$ cat src/rtl/alu_arbiter_pkg.sv
// Shared ALU definitions: opcodes, cond-code bit positions, widths and the
// arbiter FSM state encoding.
package alu_arbiter_pkg;

  localparam int ALU_DW  = 32;
  localparam int ALU_CW  = 4;
  localparam int ALU_CCW = 6;

  localparam logic [ALU_CW-1:0] OP_ADD  = 4'b0001;
  localparam logic [ALU_CW-1:0] OP_SUB  = 4'b1001;
  localparam logic [ALU_CW-1:0] OP_AND  = 4'b0011;
  localparam logic [ALU_CW-1:0] OP_OR   = 4'b0100;
  localparam logic [ALU_CW-1:0] OP_SLL  = 4'b0101;
  localparam logic [ALU_CW-1:0] OP_SRL  = 4'b1101;
  localparam logic [ALU_CW-1:0] OP_LUI  = 4'b0111;
  localparam logic [ALU_CW-1:0] OP_SLT  = 4'b0010;
  localparam logic [ALU_CW-1:0] OP_SLTU = 4'b1010;

  // Cond-code vector is {eq, ne, lt, gt, zero, carry}, MSB first.
  localparam int CC_EQ    = 5;
  localparam int CC_NE    = 4;
  localparam int CC_LT    = 3;
  localparam int CC_GT    = 2;
  localparam int CC_ZERO  = 1;
  localparam int CC_CARRY = 0;

  typedef enum logic [1:0] {
    ST_IDLE = 2'd0,
    ST_EXEC = 2'd1,
    ST_RESP = 2'd2
  } state_e;

endpackage

$ cat src/rtl/alu_arbiter_rr_arb2.sv
// Two-way grant selection: round-robin against the last winner, or fixed
// priority to port 0 when RR is cleared.
module rr_arb2 #(
  parameter bit RR = 1'b1
) (
  input  logic valid0,
  input  logic valid1,
  input  logic last_grant,
  output logic grant_valid,
  output logic grant_id
);

  // NOTE: every always_comb output gets a default first so no path can infer a latch.
  always_comb begin
    grant_valid = valid0 | valid1;
    grant_id    = 1'b0;
    if (valid0 && valid1) begin
      grant_id = RR ? ~last_grant : 1'b0;
    end else if (valid1) begin
      grant_id = 1'b1;
    end
  end

endmodule

$ cat src/rtl/alu_arbiter.sv
// Shares one ALU between two requesters: arbitrate, register operands, capture
// the result one cycle later and hold it on a single tagged response channel.
module alu_arbiter
  import alu_arbiter_pkg::*;
#(
  parameter int DW  = ALU_DW,
  parameter int CW  = ALU_CW,
  parameter int CCW = ALU_CCW,
  parameter bit RR  = 1'b1
) (
  input  logic           clk,
  input  logic           rst,
  input  logic           req0_valid,
  output logic           req0_ready,
  input  logic [CW-1:0]  req0_ctrl,
  input  logic [DW-1:0]  req0_a,
  input  logic [DW-1:0]  req0_b,
  input  logic           req1_valid,
  output logic           req1_ready,
  input  logic [CW-1:0]  req1_ctrl,
  input  logic [DW-1:0]  req1_a,
  input  logic [DW-1:0]  req1_b,
  output logic [CW-1:0]  alu_ctrl,
  output logic [DW-1:0]  alu_a,
  output logic [DW-1:0]  alu_b,
  input  logic [DW-1:0]  alu_res,
  input  logic [CCW-1:0] alu_cc,
  output logic           resp_valid,
  input  logic           resp_ready,
  output logic           resp_id,
  output logic [DW-1:0]  resp_data,
  output logic [CCW-1:0] resp_cc,
  output logic           busy
);

  state_e state;
  state_e state_next;
  logic   last_grant;
  logic   grant_valid;
  logic   grant_id;
  logic   accept;

  rr_arb2 #(.RR(RR)) u_arb (
    .valid0      (req0_valid),
    .valid1      (req1_valid),
    .last_grant  (last_grant),
    .grant_valid (grant_valid),
    .grant_id    (grant_id)
  );

  assign accept     = (state == ST_IDLE) && grant_valid;
  assign req0_ready = accept && !grant_id;
  assign req1_ready = accept && grant_id;
  assign resp_valid = (state == ST_RESP);
  assign busy       = (state != ST_IDLE);

  always_comb begin
    state_next = state;
    unique case (state)
      ST_IDLE: if (accept) state_next = ST_EXEC;
      ST_EXEC: state_next = ST_RESP;
      ST_RESP: if (resp_ready) state_next = ST_IDLE;
      default: state_next = ST_IDLE;
    endcase
  end

  // NOTE: registers use non-blocking assignments so each one samples pre-edge values.
  // NOTE: datapath regs are reset too: ALU opcode 0 must yield result 0 and the response reads 0.
  always_ff @(posedge clk) begin
    if (rst) begin
      state      <= ST_IDLE;
      last_grant <= 1'b1;
      alu_ctrl   <= '0;
      alu_a      <= '0;
      alu_b      <= '0;
      resp_id    <= 1'b0;
      resp_data  <= '0;
      resp_cc    <= '0;
    end else begin
      state <= state_next;
      if (accept) begin
        last_grant <= grant_id;
        resp_id    <= grant_id;
        alu_ctrl   <= grant_id ? req1_ctrl : req0_ctrl;
        alu_a      <= grant_id ? req1_a    : req0_a;
        alu_b      <= grant_id ? req1_b    : req0_b;
      end
      // Operands sat stable on the ALU for the whole EXEC cycle.
      if (state == ST_EXEC) begin
        resp_data <= alu_res;
        resp_cc   <= alu_cc;
      end
    end
  end

endmodule
$ cat config.mk
export PLATFORM = asap7
export DESIGN_NAME = alu_arbiter
export DESIGN_NICKNAME = d
export VERILOG_FILES = /design/src/rtl/alu_arbiter_pkg.sv /design/src/rtl/alu_arbiter_rr_arb2.sv /design/src/rtl/alu_arbiter.sv
export SDC_FILE = /design/constraint.sdc
export NUM_CORES = 1
export LEC_CHECK = 0
export ABC_AREA = 1
export BUFFER_PORTS_ARGS = -buffer_cell BUFx4_ASAP7_75t_R
export CORE_ASPECT_RATIO = 0.5
export CORE_MARGIN = 0.75
export CORE_UTILIZATION = 51
export CORNER = TC
export CTS_CLUSTER_DIAMETER = 50
export DETAILED_ROUTE_END_ITERATION = 6
export GPL_TIMING_DRIVEN = 0
export PLACE_DENSITY = 0.84
export REMOVE_ABC_BUFFERS = 1
export SLEW_MARGIN = 20
export SYNTH_ARGS = -nofsm -noshare
export SYNTH_HDL_FRONTEND = slang
export SYNTH_SLANG_ARGS = --single-unit
export TNS_END_PERCENT = 5
$ cat constraint.sdc
# times in ps, capacitances in fF
create_clock -name clk -period 284 [get_ports clk]
set_input_delay 56.8 -clock clk [delete_from_list [all_inputs] [get_ports clk]]
set_output_delay 56.8 -clock clk [all_outputs]
set_load 1 [all_outputs]
## Yosys cells after proc, flatten, opt, wreduce, memory -nomap -nowiden

Cells that the tools add are included.

| cells by class | value |
|---|---|
| add/sub/neg operators | 0 |
| $mul | 0 |
| div/mod/pow operators | 0 |
| $lt $le $gt $ge | 0 |
| equal/unequal tests | 4 |
| shift operators | 0 |
| mux-type cells | 8 |
| bitwise gates (word level) | 2 |
| reduce and logical (&&, ||, !) cells | 8 |

Operator list:

| cell | count |
|---|---|
| 32-bit two-way mux | 2 |
| 2-bit one-hot mux with 3 select lines | 1 |
| 1-bit logical AND | 4 |
| 2-bit two-way mux | 2 |
| 4-bit two-way mux | 1 |
| 2-bit by 1-bit equality test with 1-bit output (second input constant) | 1 |
| 2-bit equality test (second input constant) | 1 |
| 2-bit logical NOT | 1 |
| 1-bit two-way mux | 2 |
| 2-bit by 1-bit != test with 1-bit output (second input constant) | 1 |
| 2-bit != test (second input constant) | 1 |
| 2-bit AND reduction | 1 |
| 2-bit nonzero test | 1 |
| 1-bit logical NOT | 1 |
| 1-bit NOT | 1 |
| 1-bit bitwise OR | 1 |

| storage, ports and cells | value |
|---|---|
| register bits | 110 |
| bits in latches | 0 |
| bits in writable memories | 0 |
| ROM bits | 0 |
| bits of input ports | 179 |
| output and inout port bits | 111 |
| logic and storage cells | 30 |
| memories | 0 |

## Depth between registers and ports, before layout

Gate-level depths: netlist (run 1).

| depth | value |
|---|---|
| depth after elaboration | 4 |
| gate-level depth with buffers | 7 |
| gate-level depth less buffers | 5 |

## By module

Synthesis (run 1) repeated with hierarchy kept, for this count alone.

| second synthesis, totals | value |
|---|---|
| cell total of the unflattened synthesis | 849 |
| area, all modules | 97.876 um^2 |

Modules (own cells, without submodules):

| module | times used | cells each | area each (um^2) | seq. area each (um^2) |
|---|---|---|---|---|
| alu_arbiter | 1 | 846 | 97.613 | 32.076 |
| rr_arb2 | 1 | 3 | 0.262 | 0.000 |

## Worst setup path before layout (run 1)

No wires, ideal clock.

| path | value |
|---|---|
| path kind | reg2out |
| from | reg state[1] |
| to | out req0_ready |
| arrival time | 180.8 ps |
| required time | 227.2 ps |
| path slack | 46.4 ps |
| cell stages (with the launch flop) | 5 |
| path buffers | 1 |
| cells stage by stage | DFFHQNx1 -> NAND2x2 -> NOR2x2 -> BUFx3 -> AND2x2 |

| between the ends | value |
|---|---|
| cells in the longest elaborated chain, start to end | 3 |

RTL lines:

| item | line | text |
|---|---|---|
| from (decl) | alu_arbiter.sv:36 | `state_e state;` |
| from (signal assigned) | alu_arbiter.sv:80 | `state <= state_next;` |
| 2-bit logical NOT | alu_arbiter.sv:51 | `assign accept = (state == ST_IDLE) && grant_valid;` |
| 1-bit logical AND | alu_arbiter.sv:51 |  |
| 1-bit logical AND | alu_arbiter.sv:52 | `assign req0_ready = accept && !grant_id;` |
| to (decl) | alu_arbiter.sv:14 | `output logic req0_ready,` |

Every way passes these cells.

## Final worst setup path (run 1)

| path | value |
|---|---|
| from | reg last_grant |
| to | out req0_ready |

| between the ends | value |
|---|---|
| cells in the longest elaborated chain, start to end | 4 |

RTL lines:

| item | line | text |
|---|---|---|
| from (decl) | alu_arbiter.sv:38 | `logic last_grant;` |
| from (signal assigned) | alu_arbiter.sv:82 | `last_grant <= grant_id;` |
| 1-bit NOT | alu_arbiter_rr_arb2.sv:18 | `grant_id = RR ? ~last_grant : 1'b0;` |
| 1-bit two-way mux | alu_arbiter_rr_arb2.sv:17 | `if (valid0 && valid1) begin` |
| 1-bit logical NOT | alu_arbiter.sv:52 |  |
| 1-bit logical AND | alu_arbiter.sv:52 |  |

Every way passes these cells.

==> results of run 1 <==
==> cell families after synthesis <==
group                  Yosys count  synth area share
buffers and inverters          307             0.171
AOI/OAI and AO/OA              283             0.324
DFF                            110             0.326
and+or+nand+nor                149             0.178
==> area by class of cell <==
| cell class | instances | area [um2] | area share |
|---|---|---|---|
| clock inverter | 3 | 0.277 | 0.00204 |
| sequential | 110 | 32.1 | 0.237 |
| clock buffer | 12 | 1.68 | 0.0124 |
| timing repair inverter | 2 | 0.233 | 0.00172 |
| multi-input combinational | 432 | 49.5 | 0.365 |
| inverter | 251 | 11.6 | 0.0854 |
| timing repair buffer | 329 | 38.0 | 0.281 |
| tap | 72 | 2.10 | 0.0155 |
==> sequential cells by signal (all words and copies together) (netlist names) <==
name / flops
resp_id: 1
alu_b: 32
state: 2
alu_a: 32
last_grant: 1
alu_ctrl: 4
resp_data: 32
resp_cc: 6
==> cell usage after synthesis <==
master and number:
INVx6 1, AND2x2 3, BUFx12f 7, INVx2 1, AO21x1 1, NOR2x1 70
DFFHQNx1 110, NAND3x2 1, NAND2x1 1, NOR2x2 1, BUFx3 12, AOI21x1 137
OAI21x1 69, NAND2x2 72, BUFx2 34, OA21x2 76, BUFx4f 1, OR2x2 1
INVx1 249, BUFx6f 2
==> layer usage <==
metal  wire length, um  vias up  track usage
M1                   -     3097            -
M2                 747     3856        0.224
M3                1070      482        0.240
M4                 235      227       0.0537
M5                 177        2       0.0455
M6                   0        0            0
M7                   0        -            0
==> worst max path at each step <==
stage               startpoint          to  slack [ps]  cells after the start
detailed placement  req1_valid  last_grant        -255                     10
CTS                   state[1]  req1_ready         -14                      5
finish              last_grant  req0_ready          -8                      4
floorplan             state[1]  last_grant        -255                      5
global route          state[1]  req0_ready         -18                      5
global placement    req1_valid  last_grant        -512                      6
==> layout by cell type, fill, tap and decap left out, drive strengths merged <==
cell,n
AND2,3
BUF,341
AOI21,137
NOR2,71
NAND2,73
OR2,1
OAI21,69
NAND3,1
OA21,76
CKINVDC,1
AO21,1
DFFHQN,110
INV,255
==> repair_timing <==
| action | in CTS | in global routing |
|---|---|---|
| endpoints found under the setup margin | 112 | 47 |
| hold endpoints to repair | 0 | 0 |
| gates resized for setup | 28 | 5 |
| gates cloned | 8 | 0 |
| setup buffers | 9 | 2 |
| pin swaps | 3 | 10 |
==> per-stage QoR <==
step	std cells	hold slack, ps
4_1_cts	1207	25.8
3_3_place_gp	1154	67.5
2_1_floorplan	793	51.5
6_report	1211	10.4
3_5_place_dp	1175	67.1
5_1_grt	1211	6.13
==> report_power, final <==
part | leakage, nW | total [mW] | internal, mW | switching (mW)
Clock | 2.57 | 0.276 | 0.120 | 0.157
Sequential | 24.7 | 0.533 | 0.520 | 0.0127
Combinational | 103 | 0.555 | 0.279 | 0.276
==> key figures, run 1 <==
Timing
  • Max Slew Vio Count: 0
  • Final setup violation count: 1
  • Min Tclk post-route: 292 ps
  • Slew Limit Headroom: 0.535
  • Final Cycle Share: 1.03
  • Fmax: 3430 MHz
  • Final setup margin: -7.87 ps
  • RSZ-0062 raised after global routing: true
  • Final hold viol count: 0
  • Setup total negative slack: -7.87 ps
  • Measured slew at the worst slew-check pin: 149 ps
  • Final Skew: 5.31 ps

Clock network
  • # hold bufs at CTS: 0
  • H-Tree Depth: 3
  • CTS Root Cell: BUFx4
  • Max clock buf depth: 2
  • Reg clk slew, reported paths: 33 ps
  • CTS Buf Count: 9
  • CTS sink cnt: 110
  • CTS tree: built
  • Clock latency on the worst-skew pair: 68 ps

Pwr
  • Total power: 1.36 mW
  • Power Density: 10100 nW/um2
  • Worst VDD drop: 3.86 mV
  • Pleak: 130 nW

Worst setup path
  • FF-to-FF setup slack: 6 ps
  • Crit path largest cell delay: 65 ps
  • CP max stage cell: DFFHQNx1
  • CP Launch Type: flop
  • Crit-path cells: OAI21x1 -> BUFx6f -> AND2x4 -> BUFx6f
  • Worst setup EP type: output port
  • R2r startpoint: state[1]
  • Crit path max fanout: 10
  • Reg2Reg Capture Point: last_grant
  • CP delay by family, top: flip-flops
  • Crit path buf inv count: 2
  • Reg2reg path depth: 9
  • Critical path arrival: 235 ps
  • Top cell by count, worst path: BUFx6f
  • Critical path class: reg -> out
  • Crit path required time: 227 ps

Synth
  • #FFs+latches synth: 110
  • Mapped Avg Cell Area: 0.116 um2
  • Ys Warns: 1
  • Top cells by area, synth: DFFHQNx1 (33%), AOI21x1 (16%), INVx1 (11%), NAND2x2 (11%), OAI21x1 (8.2%)
  • Synthesized cell area: 98.3 um2
  • Library cells used by synthesis: 20
  • Top cell type's share of synthesized area: 0.326
  • Seq/Total Area, Yosys: 0.326
  • Synthesized instance count: 849
  • Largest area contributor in the netlist: DFFHQNx1

Global routing
  • Congestion Overflow GR: 0
  • Largest net degree at the start of global routing: 71
  • Vias in the first global route: 7680
  • Gr usage total: 0.115
  • First-pass GRT wire length: 3.56 mm

Hold path
  • Hold Path Stages: 2
  • Hold Path Sink: alu_a[30]
  • Hold Crit Start: rst
  • HP Class: in -> reg

Layout
  • Final instance area: 135 um2
  • Fin nets: 1314
  • Share of layout cells above drive strength 1: 0.443
  • Final Util: 0.711
  • Diodes inserted: 0
  • Fillers: 923
  • P&R area growth vs syn: 37.8%

Placed design
  • Port Buffers: 289
  • Area after DPL: 129 um2
  • Dpl hpwl: 1.68 mm
  • Place WS: -255 ps
  • Gpl congestion: 0.546

Die
  • Rows: 36
  • Starting Density: 0.516
  • Die Span Y: 11.3 um
  • DIE AREA: 239 um2
  • Core box area: 191 um2
  • Die width: 21.1 um
  • I/O pin cnt: 290

Run
  • Max Cap Viol: 0

Routing
  • Drt pass-1 iters: 4
  • Vias per cell: 6.33
  • DR DRC count: 0
  • Post-DRT Antenna Nets: 0
  • Iteration-0 DRC Markers: 75
  • Final WL: 2.23 mm
  • WL/cell: 1.84 um
  • Via Count: 7664

Status
  • Failing checks: setup timing
  • Status: finished, violations left
Note: power is estimated with default switching activity, not from simulation.
==> inputs of run 2 (changes only) <==
--- a/config.mk
+++ b/config.mk
@@ -5,16 +5,15 @@
 export SDC_FILE = /design/constraint.sdc
 export NUM_CORES = 1
 export LEC_CHECK = 0
-export ABC_AREA = 1
 export BUFFER_PORTS_ARGS = -buffer_cell BUFx4_ASAP7_75t_R
 export CORE_ASPECT_RATIO = 0.5
 export CORE_MARGIN = 0.75
-export CORE_UTILIZATION = 51
+export CORE_UTILIZATION = 52
 export CORNER = TC
 export CTS_CLUSTER_DIAMETER = 50
 export DETAILED_ROUTE_END_ITERATION = 6
 export GPL_TIMING_DRIVEN = 0
-export PLACE_DENSITY = 0.84
+export PLACE_DENSITY = 0.85
 export REMOVE_ABC_BUFFERS = 1
 export SLEW_MARGIN = 20
 export SYNTH_ARGS = -nofsm -noshare
==> key figures, run 2 <==
Status
  • Status: finished, violations left
  • Failing checks: setup timing

Die
  • DIE AREA: 240 um2
  • Core box area: 191 um2
  • Die Span Y: 11.3 um
  • I/O pin cnt: 290
  • Die width: 21.2 um
  • Starting Density: 0.527
  • Rows: 36

Synth
  • Synth cell count leaders: AND4x1 (136), DFFHQNx1 (110), INVx1 (110)
  • Mapped Avg Cell Area: 0.135 um2
  • Compound-cell area share of the yosys netlist: 0.265
  • Main combinational cell family by area after synthesis: simple AND/OR/NAND/NOR gates
  • Most numerous cell in the Yosys netlist: AND4x1
  • Adder-cell share of the synthesized area: 0
  • Ys Warns: 1
  • Top cell type's share of synthesized area: 0.319
  • #FFs+latches synth: 110
  • Seq/Total Area, Yosys: 0.319
  • Post-synthesis xor/xnor area fraction: 0
  • Top cells by area, synth: DFFHQNx1 (32%), OA31x2 (15%), AND4x1 (14%), NOR2x2 (9.9%), OA21x2 (7.1%)
  • Library cells used by synthesis: 19
  • Post-synth ARST share: 0
  • Simple-Gate Fraction of Synth Area: 0.279
  • Largest area contributor in the netlist: DFFHQNx1
  • Synthesized cell area: 101 um2
  • Synthesized instance count: 745
  • Ys flop type: DFFHQNx1

Worst setup path
  • FF-to-FF setup slack: -29 ps
  • Crit path max fanout: 71
  • Worst setup EP type: output port
  • Critical path arrival: 279 ps
  • Critical path class: in -> out
  • R2r startpoint: state[0]
  • Setup crit start: req0_valid
  • CP Launch Type: primary input
  • Crit path required time: 227 ps
  • Reg2Reg Capture Point: alu_b[19]
  • Reg2reg path depth: 9

Timing
  • RSZ-0062 raised after global routing: true
  • Final Skew: 8.50 ps
  • Hold slack: 18.3 ps
  • Final Cycle Share: 1.18
  • Fmax: 2970 MHz
  • Final setup violation count: 47
  • Slew Limit Headroom: 0.530
  • Min Tclk post-route: 336 ps
  • Max Slew Vio Count: 0
  • Final setup margin: -52.2 ps
  • Measured slew at the worst slew-check pin: 150 ps
  • Final hold viol count: 0

Clock network
  • H-Tree Depth: 3
  • CTS Buf Count: 9
  • CTS Root Cell: BUFx4
  • CTS sink cnt: 110
  • Max clock buf depth: 2
  • Clock latency on the worst-skew pair: 72 ps
  • CTS tree: built
  • Reg clk slew, reported paths: 38 ps

Layout
  • Most frequent cells in the layout: BUFx4 (296), AND4x1 (136), INVx1 (108)
  • Commonest non-fill, non-tap cell in the layout: BUFx4
  • Largest registers: alu_a (32), alu_b (32), resp_data (32)
  • Share of layout cells above drive strength 1: 0.613
  • Diodes inserted: 0
  • Fin nets: 1193
  • P&R area growth vs syn: 36.4%

Routing
  • WL/cell: 2.53 um
  • DR DRC count: 0
  • Final WL: 2.76 mm
  • Via Count: 8412
  • Iteration-0 DRC Markers: 175
  • Post-DRT Antenna Nets: 0
  • Drt pass-1 iters: 4
  • Vias per cell: 7.71

Global routing
  • Gr usage total: 0.138
  • Vias in the first global route: 8271
  • First-pass GRT wire length: 4.20 mm
  • Congestion Overflow GR: 0
  • Largest net degree at the start of global routing: 72

Pwr
  • Power Density: 10100 nW/um2
  • Worst VDD drop: 3.72 mV
  • Pleak: 139 nW

Hold path
  • Hold Path Sink: last_grant
  • Hold Path Stages: 2
  • Hold Crit Start: rst
  • HP Class: in -> reg

Run
  • Max Cap Viol: 0

Placed design
  • Port Buffers: 289
  • Dpl hpwl: 1.80 mm
  • Gpl congestion: 0.567
  • Place WS: -122 ps
[run 2: area by class of cell]
class	count	area [um2]
Multi-Input combinational cell	432	55.3
Fill cell	868	53.8
Timing Repair Buffer	349	40.5
Sequential cell	110	32.1
Inverter	112	5.13
Tap cell	72	2.10
Clock buffer	12	1.53
Clock inverter	4	0.612
[run 2: worst max-delay path by stage]
stage,depth (start not counted),endpoint
after CTS,6,req0_ready
after global routing,4,req1_ready
after detailed placement,6,req1_ready
final,6,req1_ready
after floorplan,3,resp_id
after global placement,3,alu_b[25]
[run 2: worst max-delay path: stages]
cell     delay (ps)
BUFx8            38
INVx6            33
BUFx16f          36
BUFx12f          25
OA211x2          39
BUFx6f           21
[run 2: where the power goes]
group	switching, mW	leakage [nW]	internal (mW)	total [mW]
clock network	0.166	2.50	0.111	0.277
registers	0.0360	25.0	0.523	0.559
logic	0.232	111	0.319	0.551
total	0.435	139	0.952	1.39
[run 2: logic make-up after synthesis]
kind of cell	after synthesis
buffers and inverters	205
flip-flops	110
AND/OR/NAND/NOR	252
AO/OA/AOI/OAI	178
[run 2: metal layers]
layer	up-vias	wire [um]	global-route usage
M1	3172	-	-
M2	4256	873	0.276
M3	712	1290	0.281
M4	272	323	0.0476
M5	0	266	0.0700
M6	0	0	0
M7	-	0	0
[run 2: through the flow]
| stage | util | instances | instance area [um2] | TNS (ps) | power (mW) |
|---|---|---|---|---|---|
| floorplan | - | 652 | 91.8 | -45830 | 0.856 |
| global placement | 0.646 | 1013 | 123 | -64073 | 1.05 |
| detailed placement | 0.681 | 1038 | 130 | -8347 | 1.08 |
| CTS | 0.716 | 1088 | 137 | -681 | 1.38 |
| global route | 0.718 | 1091 | 137 | -1145 | 1.42 |
| finish | 0.718 | 1091 | 137 | -770 | 1.39 |
[run 2: what timing repair did]
| action | CTS | global route |
|---|---|---|
| resized for setup | 49 | 8 |
| hold buffers | 0 | 0 |
| cloned | 8 | 1 |
| endpoints found under the hold margin | 0 | 0 |
| setup buffers | 30 | 3 |
| pin swaps | 3 | 5 |
| setup endpoints to repair | 113 | 99 |
==> inputs of run 3 (changes only) <==
--- a/config.mk
+++ b/config.mk
@@ -12,7 +12,6 @@
 export CORNER = TC
 export CTS_CLUSTER_DIAMETER = 50
 export DETAILED_ROUTE_END_ITERATION = 6
-export GPL_TIMING_DRIVEN = 0
 export PLACE_DENSITY = 0.85
 export REMOVE_ABC_BUFFERS = 1
 export SLEW_MARGIN = 20
==> constraint.sdc (replaced) <==
# times in ps, capacitances in fF
create_clock -name clk -period 320 [get_ports clk]
set_input_delay 64 -clock clk [delete_from_list [all_inputs] [get_ports clk]]
set_output_delay 64 -clock clk [all_outputs]
set_load 1 [all_outputs]
==> key figures, run 3 (same netlist as run 2, synthesis figures left out) <==
Timing
  • Final hold viol count: 0
  • Final setup margin: 2.03 ps
  • Max Slew Vio Count: 0
  • Final Cycle Share: 0.994
  • Final Skew: 6.89 ps
  • Setup total negative slack: 0 ps
  • RSZ-0062 raised after global routing: true
  • Measured slew at the worst slew-check pin: 135 ps
  • Fmax: 3140 MHz
  • Slew Limit Headroom: 0.579
  • Min Tclk post-route: 318 ps
  • Final setup violation count: 0

Placed design
  • Place WS: 32.6 ps
  • Dpl hpwl: 1.79 mm
  • Gpl congestion: 0.577
  • Area after DPL: 126 um2
  • Port Buffers: 289

Clock network
  • Reg clk slew, reported paths: 33 ps
  • H-Tree Depth: 3
  • CTS sink cnt: 110
  • CTS tree: built
  • Max clock buf depth: 2
  • Clock latency on the worst-skew pair: 70 ps
  • CTS Buf Count: 9
  • CTS Root Cell: BUFx4

Worst setup path
  • CP Launch Type: flop
  • CP max stage cell: DFFHQNx3
  • Critical path arrival: 254 ps
  • Crit-path cells: AND2x6 -> OA211x2 -> BUFx6f
  • Crit path required time: 256 ps
  • Crit path max fanout: 5
  • Critical path class: reg -> out
  • Crit path largest cell delay: 86 ps
  • Crit path buf inv count: 1
  • Worst setup EP type: output port
  • CP delay by family, top: flip-flops

Layout
  • Area occupied by registers: 32.1 um2
  • Fin nets: 1166
  • Largest registers: alu_a (32), alu_b (32), resp_data (32)
  • Fillers: 888
  • Multi-input combinational cell area: 55.0 um2
  • P&R area growth vs syn: 28.9%
  • Most frequent cells in the layout: BUFx4 (296), AND4x1 (136), INVx1 (108)
  • Final instance area: 130 um2
  • Commonest non-fill, non-tap cell in the layout: BUFx4
  • Share of layout cells above drive strength 1: 0.602
  • Diodes inserted: 0

Die
  • Die width: 21.2 um
  • Core box area: 191 um2
  • Starting Density: 0.527
  • I/O pin cnt: 290
  • DIE AREA: 240 um2
  • Die Span Y: 11.3 um
  • Rows: 36

Global routing
  • First-pass GRT wire length: 3.86 mm
  • Gr usage total: 0.124
  • Largest net degree at the start of global routing: 69
  • Vias in the first global route: 7996
  • Congestion Overflow GR: 0

Pwr
  • Worst VDD drop: 3.35 mV
  • Pleak: 124 nW
  • Total power: 1.14 mW
  • Power Density: 8810 nW/um2

Run
  • Max Cap Viol: 0

Status
  • Status: completed

Routing
  • Final WL: 2.50 mm
  • Drt pass-1 iters: 5
  • Iteration-0 DRC Markers: 189
  • M2 WL: 823 um
  • DR DRC count: 0
  • Wire length on M3: 1.22 mm
  • Post-DRT Antenna Nets: 0
  • Via Count: 8210
  • WL/cell: 2.35 um
  • M4 wire len: 222 um
  • Vias per cell: 7.72

Hold path
  • HP Class: in -> reg
## run 3: cell count changes in the layout (fill, tap and decap cells not counted), sizes merged
| cell | before | now |
|---|---|---|
| INV | 115 | 117 |
| AND2 | 5 | 4 |
| BUF | 361 | 333 |
## run 3: final cells by class
| cell class | instances | share of cell area |
|---|---|---|
| clock buffers | 10 | 0.00765 |
| clock inverters | 6 | 0.00675 |
| inverters | 112 | 0.0383 |
| multi-input cells | 431 | 0.424 |
| flip-flops and latches | 110 | 0.248 |
| well taps | 72 | 0.0162 |
| repair buffers | 323 | 0.259 |
## run 3: worst paths after layout
path / from / endpoint / slack (ps) / cells after the start
min reg2reg: resp_data[4] / resp_data[4] / 75 / 2
max reg2reg: state[0] / resp_data[25] / 17 / 5
min: rst / last_grant / 28 / 2
max: state[0] / req1_ready / 2 / 3
## run 3: where the power goes
group / switching [mW] / internal (mW)
registers: 0.0329 / 0.464
logic: 0.190 / 0.237
clock network: 0.151 / 0.0676
## run 3: per-layer routing
layer / track usage / part of all wire
M7: 0 / 0
M6: 0 / 0
M5: 0.0620 / 0.092
M4: 0.0370 / 0.089
M3: 0.259 / 0.49
M2: 0.247 / 0.33
## run 3: metrics by stage
step | std cells | hold WS, ps | utilization
floorplan | 652 | 75.1 | -
global placement | 1038 | 75.3 | 0.660
detailed placement | 1038 | 75.5 | 0.660
CTS | 1057 | 26.0 | 0.672
global route | 1064 | 23.1 | 0.679
finish | 1064 | 27.7 | 0.679
## run 3: what timing repair did
action | in CTS | in global routing
gates cloned | 1 | 2
hold buffers | 0 | 0
setup buffers | 2 | 5
pin swaps | 2 | 3
resized for setup | 2 | 14
endpoints found under the hold margin | 0 | 0
endpoints found under the setup margin | 3 | 3
